## src/rtl/alu_pkg.sv

```systemverilog
// Shared definitions for the ALU execution stage and the flags register:
// opcode encodings and the execution FSM state encoding.
package alu_pkg;

   // Opcode encodings, shared with the downstream flags register
   localparam logic [2:0] SUM   = 3'b000;
   localparam logic [2:0] RES   = 3'b001;
   localparam logic [2:0] PRO   = 3'b010;
   localparam logic [2:0] ANDS  = 3'b011;
   localparam logic [2:0] ORS   = 3'b100;
   localparam logic [2:0] NANDS = 3'b101;
   localparam logic [2:0] NORS  = 3'b110;
   localparam logic [2:0] XORS  = 3'b111;

   // Execution FSM states
   typedef enum logic [1:0] {
      IDLE = 2'd0,
      MUL  = 2'd1,
      FIN  = 2'd2
   } state_t;

   // True for opcodes that finish at the accept edge
   function automatic logic is_single_cycle(input logic [2:0] op);
      return op != PRO;
   endfunction

endpackage : alu_pkg

```

## src/rtl/alu_mul_seq.sv

```systemverilog
// Iterative shift-add multiplier. One partial-product step per enabled edge;
// 'prod' is the accumulator including the current step's addend, so on the
// step flagged by 'last' it already holds the complete product.
module alu_mul_seq
   import alu_pkg::*;
#(
   parameter int WIDTH = 8
) (
   input  logic               clk,
   input  logic               rst_n,
   input  logic               load,
   input  logic               step,
   input  logic [WIDTH-1:0]   a,
   input  logic [WIDTH-1:0]   b,
   output logic [2*WIDTH-1:0] prod,
   output logic               last
);

   localparam int CW = $clog2(WIDTH + 1);

   logic [2*WIDTH-1:0] acc;
   logic [2*WIDTH-1:0] mcand;
   logic [WIDTH-1:0]   mplier;
   logic [CW-1:0]      cnt;

   // Accumulator value after the current step's conditional add
   always_comb begin
      prod = acc + (mplier[0] ? mcand : '0);
      last = step && (cnt == CW'(WIDTH - 1));
   end

   // Operand load on accept, then one shift-add iteration per step
   always_ff @(posedge clk or negedge rst_n) begin
      if (!rst_n) begin
         acc    <= '0;
         mcand  <= '0;
         mplier <= '0;
         cnt    <= '0;
      end else if (load) begin
         acc    <= '0;
         mcand  <= {{WIDTH{1'b0}}, a};
         mplier <= b;
         cnt    <= '0;
      end else if (step) begin
         acc    <= prod;
         mcand  <= mcand << 1;
         mplier <= mplier >> 1;
         cnt    <= cnt + CW'(1);
      end
   end

endmodule : alu_mul_seq

```

## src/rtl/alu_exec.sv

```systemverilog
// ALU execution stage. Single-cycle ops register their result at the accept
// edge; PRO runs the shift-add multiplier for WIDTH cycles. Every completion
// is announced by a one-cycle done strobe in FIN, with result, flags and
// opcode held until the next completion.
module alu_exec
   import alu_pkg::*;
#(
   parameter int WIDTH = 8
) (
   input  logic               clk,
   input  logic               rst_n,
   input  logic               start,
   input  logic [2:0]         opcode,
   input  logic [WIDTH-1:0]   a,
   input  logic [WIDTH-1:0]   b,
   output logic               busy,
   output logic               done,
   output logic [2*WIDTH-1:0] result,
   output logic [2:0]         op_out,
   output logic               carry_flag_sum,
   output logic               zero_flag
);

   state_t             state;
   logic [2:0]         op_lat;
   logic               ready;
   logic               accept;
   logic               mul_load;
   logic               mul_step;
   logic               mul_last;
   logic [2*WIDTH-1:0] mul_prod;
   logic [WIDTH:0]     single_out;

   // Single-cycle operation mux; bit WIDTH carries the SUM carry-out and is
   // zero for every other opcode (the RES borrow is deliberately dropped).
   function automatic logic [WIDTH:0] single_op(input logic [2:0]       op,
                                                input logic [WIDTH-1:0] x,
                                                input logic [WIDTH-1:0] y);
      logic [WIDTH:0] r;
      r = '0;
      case (op)
         SUM:     r = {1'b0, x} + {1'b0, y};
         RES:     r = {1'b0, x - y};
         ANDS:    r = {1'b0, x & y};
         ORS:     r = {1'b0, x | y};
         NANDS:   r = {1'b0, ~(x & y)};
         NORS:    r = {1'b0, ~(x | y)};
         XORS:    r = {1'b0, x ^ y};
         default: r = '0;
      endcase
      return r;
   endfunction

   // Handshake decode and operation mux
   always_comb begin
      ready      = (state == IDLE) || (state == FIN);
      accept     = ready && start;
      mul_load   = accept && !is_single_cycle(opcode);
      mul_step   = (state == MUL);
      single_out = single_op(opcode, a, b);
   end

   alu_mul_seq #(
      .WIDTH(WIDTH)
   ) u_mul (
      .clk   (clk),
      .rst_n (rst_n),
      .load  (mul_load),
      .step  (mul_step),
      .a     (a),
      .b     (b),
      .prod  (mul_prod),
      .last  (mul_last)
   );

   // Control FSM with registered outputs; result fields update only on completion
   always_ff @(posedge clk or negedge rst_n) begin
      if (!rst_n) begin
         state          <= IDLE;
         op_lat         <= 3'b000;
         busy           <= 1'b0;
         done           <= 1'b0;
         result         <= '0;
         op_out         <= 3'b000;
         carry_flag_sum <= 1'b0;
         zero_flag      <= 1'b0;
      end else begin
         case (state)
            IDLE, FIN: begin
               if (accept) begin
                  op_lat <= opcode;
                  if (is_single_cycle(opcode)) begin
                     state          <= FIN;
                     busy           <= 1'b0;
                     done           <= 1'b1;
                     result         <= {{WIDTH{1'b0}}, single_out[WIDTH-1:0]};
                     op_out         <= opcode;
                     carry_flag_sum <= single_out[WIDTH];
                     zero_flag      <= (single_out[WIDTH-1:0] == '0);
                  end else begin
                     state <= MUL;
                     busy  <= 1'b1;
                     done  <= 1'b0;
                  end
               end else begin
                  state <= IDLE;
                  busy  <= 1'b0;
                  done  <= 1'b0;
               end
            end
            MUL: begin
               if (mul_last) begin
                  state          <= FIN;
                  busy           <= 1'b0;
                  done           <= 1'b1;
                  result         <= mul_prod;
                  op_out         <= op_lat;
                  carry_flag_sum <= 1'b0;
                  zero_flag      <= (mul_prod == '0);
               end
            end
            default: begin
               state <= IDLE;
               busy  <= 1'b0;
               done  <= 1'b0;
            end
         endcase
      end
   end

endmodule : alu_exec

```

## config.mk

```make
export PLATFORM = asap7
export DESIGN_NAME = alu_exec
export DESIGN_NICKNAME = d
export VERILOG_FILES = /design/src/rtl/alu_pkg.sv /design/src/rtl/alu_mul_seq.sv /design/src/rtl/alu_exec.sv
export SDC_FILE = /design/constraint.sdc
export NUM_CORES = 1
export LEC_CHECK = 0
export BUFFER_PORTS_ARGS = -buffer_cell BUFx4_ASAP7_75t_R
export CAP_MARGIN = 30
export CORE_MARGIN = 1.5
export CORE_UTILIZATION = 50
export CORNER = TC
export DETAILED_ROUTE_END_ITERATION = 12
export PLACE_DENSITY_LB_ADDON = 0.1
export SLEW_MARGIN = 10
export SYNTH_ARGS = -nofsm -noshare
export SYNTH_HDL_FRONTEND = slang
export SYNTH_HIERARCHICAL = 1
export SYNTH_MINIMUM_KEEP_SIZE = 0
export SYNTH_SLANG_ARGS = --single-unit
```

## constraint.sdc

```tcl
# times in ps, capacitances in fF
create_clock -name clk -period 1960 [get_ports clk]
set_input_delay 392 -clock clk [delete_from_list [all_inputs] [get_ports clk]]
set_output_delay 392 -clock clk [all_outputs]
set_load 2 [all_outputs]
```

==> results of run 1 <==
-- layout make-up --
cell class	count	area, um2
Tap cell	100	2.92
Multi-Input combinational cell	513	58.4
Sequential cell	70	26.5
Fill cell	1053	83.9
Inverter	79	3.72
Tie cell	70	3.06
Clock buffer	13	1.68
Clock inverter	3	0.277
Timing Repair Buffer	46	4.67
-- cells in the mapped netlist (all sizes together), types with 4 or more instances --
master,number,area [um2]
AND2,31,2.71
AND3,24,2.10
AND4,5,0.510
AO21,58,5.13
AO211,6,1.40
AO22,22,2.93
AO221,9,1.31
AO32,7,0.816
AOI21,10,1.17
AOI211,4,0.700
BUF,58,5.98
DFFASRHQN,70,26.5
FA,4,0.816
INV,79,3.70
MAJ,19,2.51
NAND2,57,5.04
NOR2,30,2.68
OA21,22,2.25
OA211,39,4.55
OA22,8,1.17
OAI21,13,1.52
OR2,22,1.92
OR3,28,2.45
OR4,14,1.43
OR5,4,0.467
XNOR2,41,6.75
XOR2,15,2.41
-- path summary, 6_finish.rpt --
check	cells after the start	endpoint	startpoint	slack, ps
worst max-delay path	11	u_mul/acc[15]$_DFFE_PN0P_	opcode[1]	1115
worst min-delay path	1	op_out[0]$_DFFE_PN0P_	op_out[0]$_DFFE_PN0P_	58
worst max register to register	15	zero_flag$_DFFE_PN0P_	u_mul/mplier[0]$_DFFE_PN0P_	1311
worst min register to register	1	op_out[0]$_DFFE_PN0P_	op_out[0]$_DFFE_PN0P_	58
max in group asynchronous	1	u_mul/mcand[14]$_DFFE_PN0P_	rst_n	1550
min in group asynchronous	1	result[1]$_DFFE_PN0P_	rst_n	351
-- sequential cells by signal (all words and copies together) (netlist names) --
signal,count
result,16
u_mul/acc,16
u_mul/mcand,16
u_mul/mplier,8
u_mul/cnt,4
op_lat,3
op_out,3
busy,1
carry_flag_sum,1
done,1
zero_flag,1
-- routing by layer --
layer  GRT usage (%)  wire [um]
M2              21.9        865
M3              17.1        972
M4              1.97        165
M5              2.03         38
M6                 0          0
M7                 0          0
-- worst max-delay path, cell delays in order --
cell      delay (ps)
BUFx4             32
INVx2             33
OR3x1             44
NOR2x1            75
INVx1            124
AND2x2            75
NAND2x1           21
AO211x2           28
AOI211x1          11
AO21x1            26
AO221x1           30
-- kinds of logic (layout without fill, tap and decap cells) --
| logic type | count (synthesis) | count (layout) | share of synthesized area [%] |
|---|---|---|---|
| flip-flops | 70 | 70 | 28.0 |
| AND/OR/NAND/NOR | 220 | 220 | 21.1 |
| buffers and inverters | 137 | 141 | 10.2 |
| adder cells (fa/ha/maj) | 23 | 23 | 3.51 |
| other | 2 | 70 | 0.0924 |
| AO/OA/AOI/OAI | 214 | 214 | 27.4 |
| XOR/XNOR | 56 | 56 | 9.67 |
-- metrics by stage --
stage / hold WS, ps / setup slack, ps / instances / area (um2) / power (W)
2_1_floorplan: 55.0 / 1217 / 790 / 97.7 / 0.000205
3_3_place_gp: 57.7 / 1061 / 878 / 99.3 / 0.000217
3_5_place_dp: 58.4 / 1050 / 878 / 99.3 / 0.000218
4_1_cts: 57.6 / 1121 / 894 / 101 / 0.000251
5_1_grt: 60.1 / 1091 / 894 / 101 / 0.000260
6_report: 57.5 / 1115 / 894 / 101 / 0.000251
-- power by group --
group | switching (W) | total (W) | internal (W)
Clock | 0.0000161 | 0.0000328 | 0.0000167
Combinational | 0.0000683 | 0.000142 | 0.0000737
Sequential | 0.0000217 | 0.0000763 | 0.0000546
Total | 0.000106 | 0.000251 | 0.000145
==> impl_results.md, run 1 <==
* Post-synth ARST share at 100%
* RSZ-0062 raised after global routing: no
* Routed vias at 6925
* Worst setup EP type: register
* Crit path arrival time at 904 ps
* Status: finished clean
* Post-layout nets at 815
* Wire length of the first global-routing pass at between 3 and 4 mm
* Synth Area per Inst at approximately 0.13 um2
* Rel. slew slack at between 20 and 30%
* Setup TNS at 0 ps
* Residual DRC at 0
* Post-synthesis cell count at between 700 and 800
* CTS Buf Count at 9
* Final hold vios at 0
* Most frequent cells in the layout: DFFASRHQNx1 (70), TIEHIx1 (70), INVx1 (69)
* FMAX at roughly 1200 MHz
* Crit path launch type: primary input
* Peak supply drop at approximately 0.00057 V
* I/O pin cnt at between 40 and 50
* I/O Buffers at 44
* CTS max path bufs at 2
* Largest net degree at the start of global routing at 71
* Postcts setup bufs at 0
* Register area share after synthesis at between 20% and 30%
* Overflow after GRT at 0
* Worst-path fanout max at 32
* Row count at 50
* Wirelength per Cell at 2.29 um
* Sink Count at 70
* Power per cell area at between 2000 and 2500 nW/um2
* Pre-antenna DRT Iters at 4
* Min Tclk post-route at about 850 ps
* Clock Skew at ~4.2 ps
* Core Area at between 150 and 200 um2
* Global Route Usage Sum at between 8 and 9%
* H-tree depth at 3
* Worst skew pair latency at roughly 64 ps
* Period utilisation layout at 43.1%
* Post-Route Utilization at ~55%
* Setup CP Type: in -> reg
* Vias in the first global route at approximately 6200
* #FFs+latches synth at 70
* Die Width at about 17 um
* Root Buffer: BUFx4
* Die Footprint at 281 um2
* Proportion of layout cells with a drive suffix above 1 at 35.4%
* DRT Wirelength at between 2 and 2.5 mm
* ANT cells at 0
* RePlAce Congestion at between 0.5 and 0.6
* # setup viols final at 0
* Layout area overhead at 6.91%
* Die Height at approximately 17 um
* Primary FF master, synth: DFFASRHQNx1
* Clock-pin slew on the worst setup and hold paths at approximately 25 ps
* Mean number of vias per cell at 7.75
* LEAKAGE at 71.4 nW
* Initial Utilization at roughly 51%
* WP data required at between 2000 and 2500 ps
* CTS tree: built
* Worst hold path type: reg -> reg
* Hold_buf cts at 0
* Slew @ Worst Pin at around 230 ps
* Max Cap Viol at 0
* Synth warn at 33
* DP HPWL at 1.52 mm
* Fin. max-slew vios at 0
* Final ANT Viol Nets at 0
* Initial DRC Count at roughly 220
* Post-synthesis cell type count at 53
* Synthesized cell area at 94.7 um2
* CTS resizes at 0
(Power assumes the default switching activity.)
==> run 2, diff against run 1 <==
- ABC_AREA: default -> 1
- clock period: 1960 -> 790 ps (I/O delays scaled with it)
==> impl_results.md, run 2 <==
* Slew @ Worst Pin at 205 ps (was 233 ps)
* Die Height at 16.6 um (was 16.8 um)
* WP data required at 835 ps (was 2019 ps)
* Die Footprint at 276 um2 (was 281 um2)
* Synthesized cell area at 92.8 um2 (was 94.7 um2)
* Synth warn at 33 (unchanged)
* Hold path depth at 1 (unchanged)
* Max Cap Viol at 0 (unchanged)
* Crit-path cells: BUFx3, NOR2x2, NAND2x2, FAx1, NAND3x1, OAI21x1, AOI21x1, NOR2x1, OAI21x1, NAND2x1, INVx1, OR5x1, OR3x1, OA21x2, AOI21x1 (was BUFx4, INVx2, OR3x1, NOR2x1, INVx1, AND2x2, NAND2x1, AO211x2, AOI211x1, AO21x1, AO221x1)
* Most common cell in the netlist: INVx1
* RePlAce Congestion at 0.571 (was 0.589)
* M4 routed WL at 127 um (was 165 um)
* Post-layout nets at 882 (was 815)
* Post-synthesis cell count at 753 (was 722)
* Setup CP Type: reg -> reg (was in -> reg)
* LEAKAGE at 71.2 nW (was 71.4 nW)
* Synth area leader: DFFASRHQNx1 (unchanged)
* Root Buffer: BUFx4 (unchanged)
* Clock-pin slew on the worst setup and hold paths at 24 ps (was 25 ps)
* Final ANT Viol Nets at 0 (unchanged)
* CP max stage cell: DFFASRHQNx1 (was INVx1)
* Initial Utilization at 50.5% (was 51.1%)
* Crit path launch type: register (was primary input)
* Pre-antenna DRT Iters at 4 (unchanged)
* Core Area at 184 um2 (was 185 um2)
* Setup TNS at 0 ps (unchanged)
* Proportion of layout cells with a drive suffix above 1 at 21.7% (was 35.4%)
* Rel. slew slack at 36.1% (was 27.3%)
* Largest stage delay, worst path at 123 ps (was 124 ps)
* Largest regs: result x16, u_mul/acc x16, u_mul/mcand x16 (unchanged)
* FF-to-FF Start: u_mul/mplier[0]$_DFFE_PN0P_ (unchanged)
* Peak supply drop at 0.00182 V (was 0.000573 V)
* Share of synthesized cell area in and, or, nand and nor gates at 27.6% (was 21.1%)
* Primary FF master, synth: DFFASRHQNx1 (unchanged)
* Fraction of synthesized cell area in xor and xnor cells at 7.96% (was 9.67%)
* Mean number of vias per cell at 6.66 (was 7.75)
* ANT cells at 0 (unchanged)
* Overflow after GRT at 0 (unchanged)
* #FFs+latches synth at 70 (unchanged)
* RSZ-0062 raised after global routing: no (unchanged)
* M2 Wirelength at 786 um (was 865 um)
* CTS max path bufs at 2 (unchanged)
* Residual DRC at 0 (unchanged)
* Crit path arrival time at 594 ps (was 904 ps)
* Die Width at 16.6 um (was 16.8 um)
* Post-synthesis cell type count at 40 (was 53)
* DRT Wirelength at 1.87 mm (was 2.04 mm)
* Synth Area per Inst at 0.123 um2 (was 0.131 um2)
* Sink Count at 70 (unchanged)
* R2r endpoint: zero_flag$_DFFE_PN0P_ (unchanged)
* Post-synthesis adder-cell area fraction at 0.879% (was 3.51%)
* Clock Skew at 4.66 ps (was 4.23 ps)
* Initial DRC Count at 156 (was 216)
* Hold EP: result[7]$_DFFE_PN0P_ (was op_out[0]$_DFFE_PN0P_)
* Worst skew pair latency at 64 ps (about the same)
* FMAX at between 1500 and 2000 MHz
* Layout area overhead at 10.6% (was 6.91%)
* Routed wl M3 at 922 um (was 972 um)
* CTS Buf Count at 9 (unchanged)
* Final hold vios at 0 (unchanged)
* Global Route Usage Sum at 8.35% (was 8.81%)
* Most frequent cells in the layout: INVx1 (132), NOR2x1 (93), NAND2x1 (84) (was DFFASRHQNx1 (70), TIEHIx1 (70), INVx1 (69))
* Wirelength per Cell at 1.94 um (was 2.29 um)
* Reg2reg setup slack at 241 ps (was 1311 ps)
* Synth cell count leaders: INVx1 (132), NOR2x1 (93), NAND2x1 (84) (was DFFASRHQNx1 (70), INVx1 (70), NAND2x1 (56))
* CTS resizes at 0 (unchanged)
* Compound-Gate Fraction of Synth Area at 25.0% (was 27.4%)
* I/O pin cnt at 45 (unchanged)
* Min-delay src: result[7]$_DFFE_PN0P_ (was op_out[0]$_DFFE_PN0P_)
* Routed vias at 6400 (was 6925)
* # setup viols final at 0 (unchanged)
* Worst-path fanout max at 11 (was 32)
* Fin. max-slew vios at 0 (unchanged)
* Post-synth ARST share at 100% (unchanged)
* Post-synth top area share at 28.6% (was 28.0%)
* Register-to-Register Path Depth at 15 (unchanged)
* Postcts setup bufs at 0 (unchanged)
* CTS tree: built (unchanged)
* Register area share after synthesis at 28.6% (was 28.0%)
* Worst setup EP type: register (unchanged)
* Largest net degree at the start of global routing at 71 (unchanged)
* H-tree depth at 3 (unchanged)
* Vias in the first global route at 5931 (was 6227)
* Period utilisation layout at a little under 70%
* Row count at 50 (unchanged)
* Wire length of the first global-routing pass at 3.04 mm (was 3.24 mm)
* Power per cell area at 5450 nW/um2 (was 2480 nW/um2)
* Min Tclk post-route at 549 ps
* Status: finished clean (unchanged)
* DP HPWL at 1.51 mm (was 1.52 mm)
* I/O Buffers at 44 (unchanged)
* Worst hold path type: reg -> reg (unchanged)
* Post-Route Utilization at 55.9% (was 54.7%)
* Synth top area cells: DFFASRHQNx1 (29%), NOR2x1 (8.8%), NAND2x1 (7.9%) (was DFFASRHQNx1 (28%), NAND2x1 (5.2%), AO21x1 (5.0%))
* Hold_buf cts at 0 (unchanged)
* Most common cell after layout, fill and taps aside: INVx1
* Largest family of logic cells by synthesized area: simple AND/OR/NAND/NOR gates (was compound AO/OA/AOI/OAI gates)
## run 2: cell types whose count changed after synthesis, sizes merged, moves of 21 or more
cell / delta
NAND2: +34
OR3: -26
XOR2: +28
OAI21: +35
OA211: -39
INV: +65
NOR2: +81
BUF: -35
XNOR2: -38
AOI21: +30
OR2: -21
## run 2: layer usage
layer | GRT usage [%] | part of all wire (%) | vias up
M1 | - | - | 2517
M2 | 20.2 | 42 | 3575
M3 | 16.6 | 49 | 283
M4 | 1.93 | 6.8 | 25
M5 | 1.77 | 1.7 | 0
M6 | 0 | 0 | 0
M7 | 0 | 0 | -
## run 2: power breakdown
group / total, W / switching (W) / internal [W]
registers: 0.000155 / 0.0000277 / 0.000128
clock network: 0.0000710 / 0.0000424 / 0.0000287
logic: 0.000334 / 0.000193 / 0.000140
total: 0.000560 / 0.000263 / 0.000297
## run 2: kinds of logic after synthesis
family | after synthesis
AO/OA/AOI/OAI | 208
XOR/XNOR | 46
adder cells (fa/ha/maj) | 4
buffers and inverters | 167
flip-flops | 70
other | 2
AND/OR/NAND/NOR | 256
## run 2: worst max-delay path by stage
stage | from | to | slack [ps] | cells after the start
after global placement | u_mul/mplier[0]$_DFFE_PN0P_ | zero_flag$_DFFE_PN0P_ | 246 | 15
after CTS | u_mul/mplier[0]$_DFFE_PN0P_ | zero_flag$_DFFE_PN0P_ | 241 | 15
after detailed placement | u_mul/mplier[0]$_DFFE_PN0P_ | zero_flag$_DFFE_PN0P_ | 240 | 15
after global routing | u_mul/mplier[0]$_DFFE_PN0P_ | zero_flag$_DFFE_PN0P_ | 223 | 15
final | u_mul/mplier[0]$_DFFE_PN0P_ | zero_flag$_DFFE_PN0P_ | 241 | 15
after floorplan | a[0] | result[7]$_DFFE_PN0P_ | 341 | 14
## run 2: through the flow
stage | worst slack [ps] | power, W | area, um2 | hold slack [ps] | cells
after floorplan | 341 | 0.000447 | 95.8 | 55.8 | 821
after global placement | 246 | 0.000489 | 101 | 58.9 | 945
after detailed placement | 240 | 0.000492 | 101 | 59.1 | 945
after CTS | 241 | 0.000562 | 103 | 58.5 | 961
after global routing | 223 | 0.000583 | 103 | 59.7 | 961
final | 241 | 0.000560 | 103 | 57.8 | 961
## run 2: area by class of cell
type	count	area, um2
Clock buffer	10	1.09
Sequential cell	70	26.5
Timing Repair Buffer	47	4.75
Clock inverter	6	0.744
Fill cell	1018	81.0
Multi-Input combinational cell	514	57.1
Inverter	144	6.49
Tie cell	70	3.06
Tap cell	100	2.92
## run 2: critical path, delay by kind of cell (launching register included)
family | cells | cell delay [ps]
simple gates | 7 | 181
flops | 1 | 123
compound gates | 5 | 107
buf+inv | 2 | 78
fa+ha+maj | 1 | 36
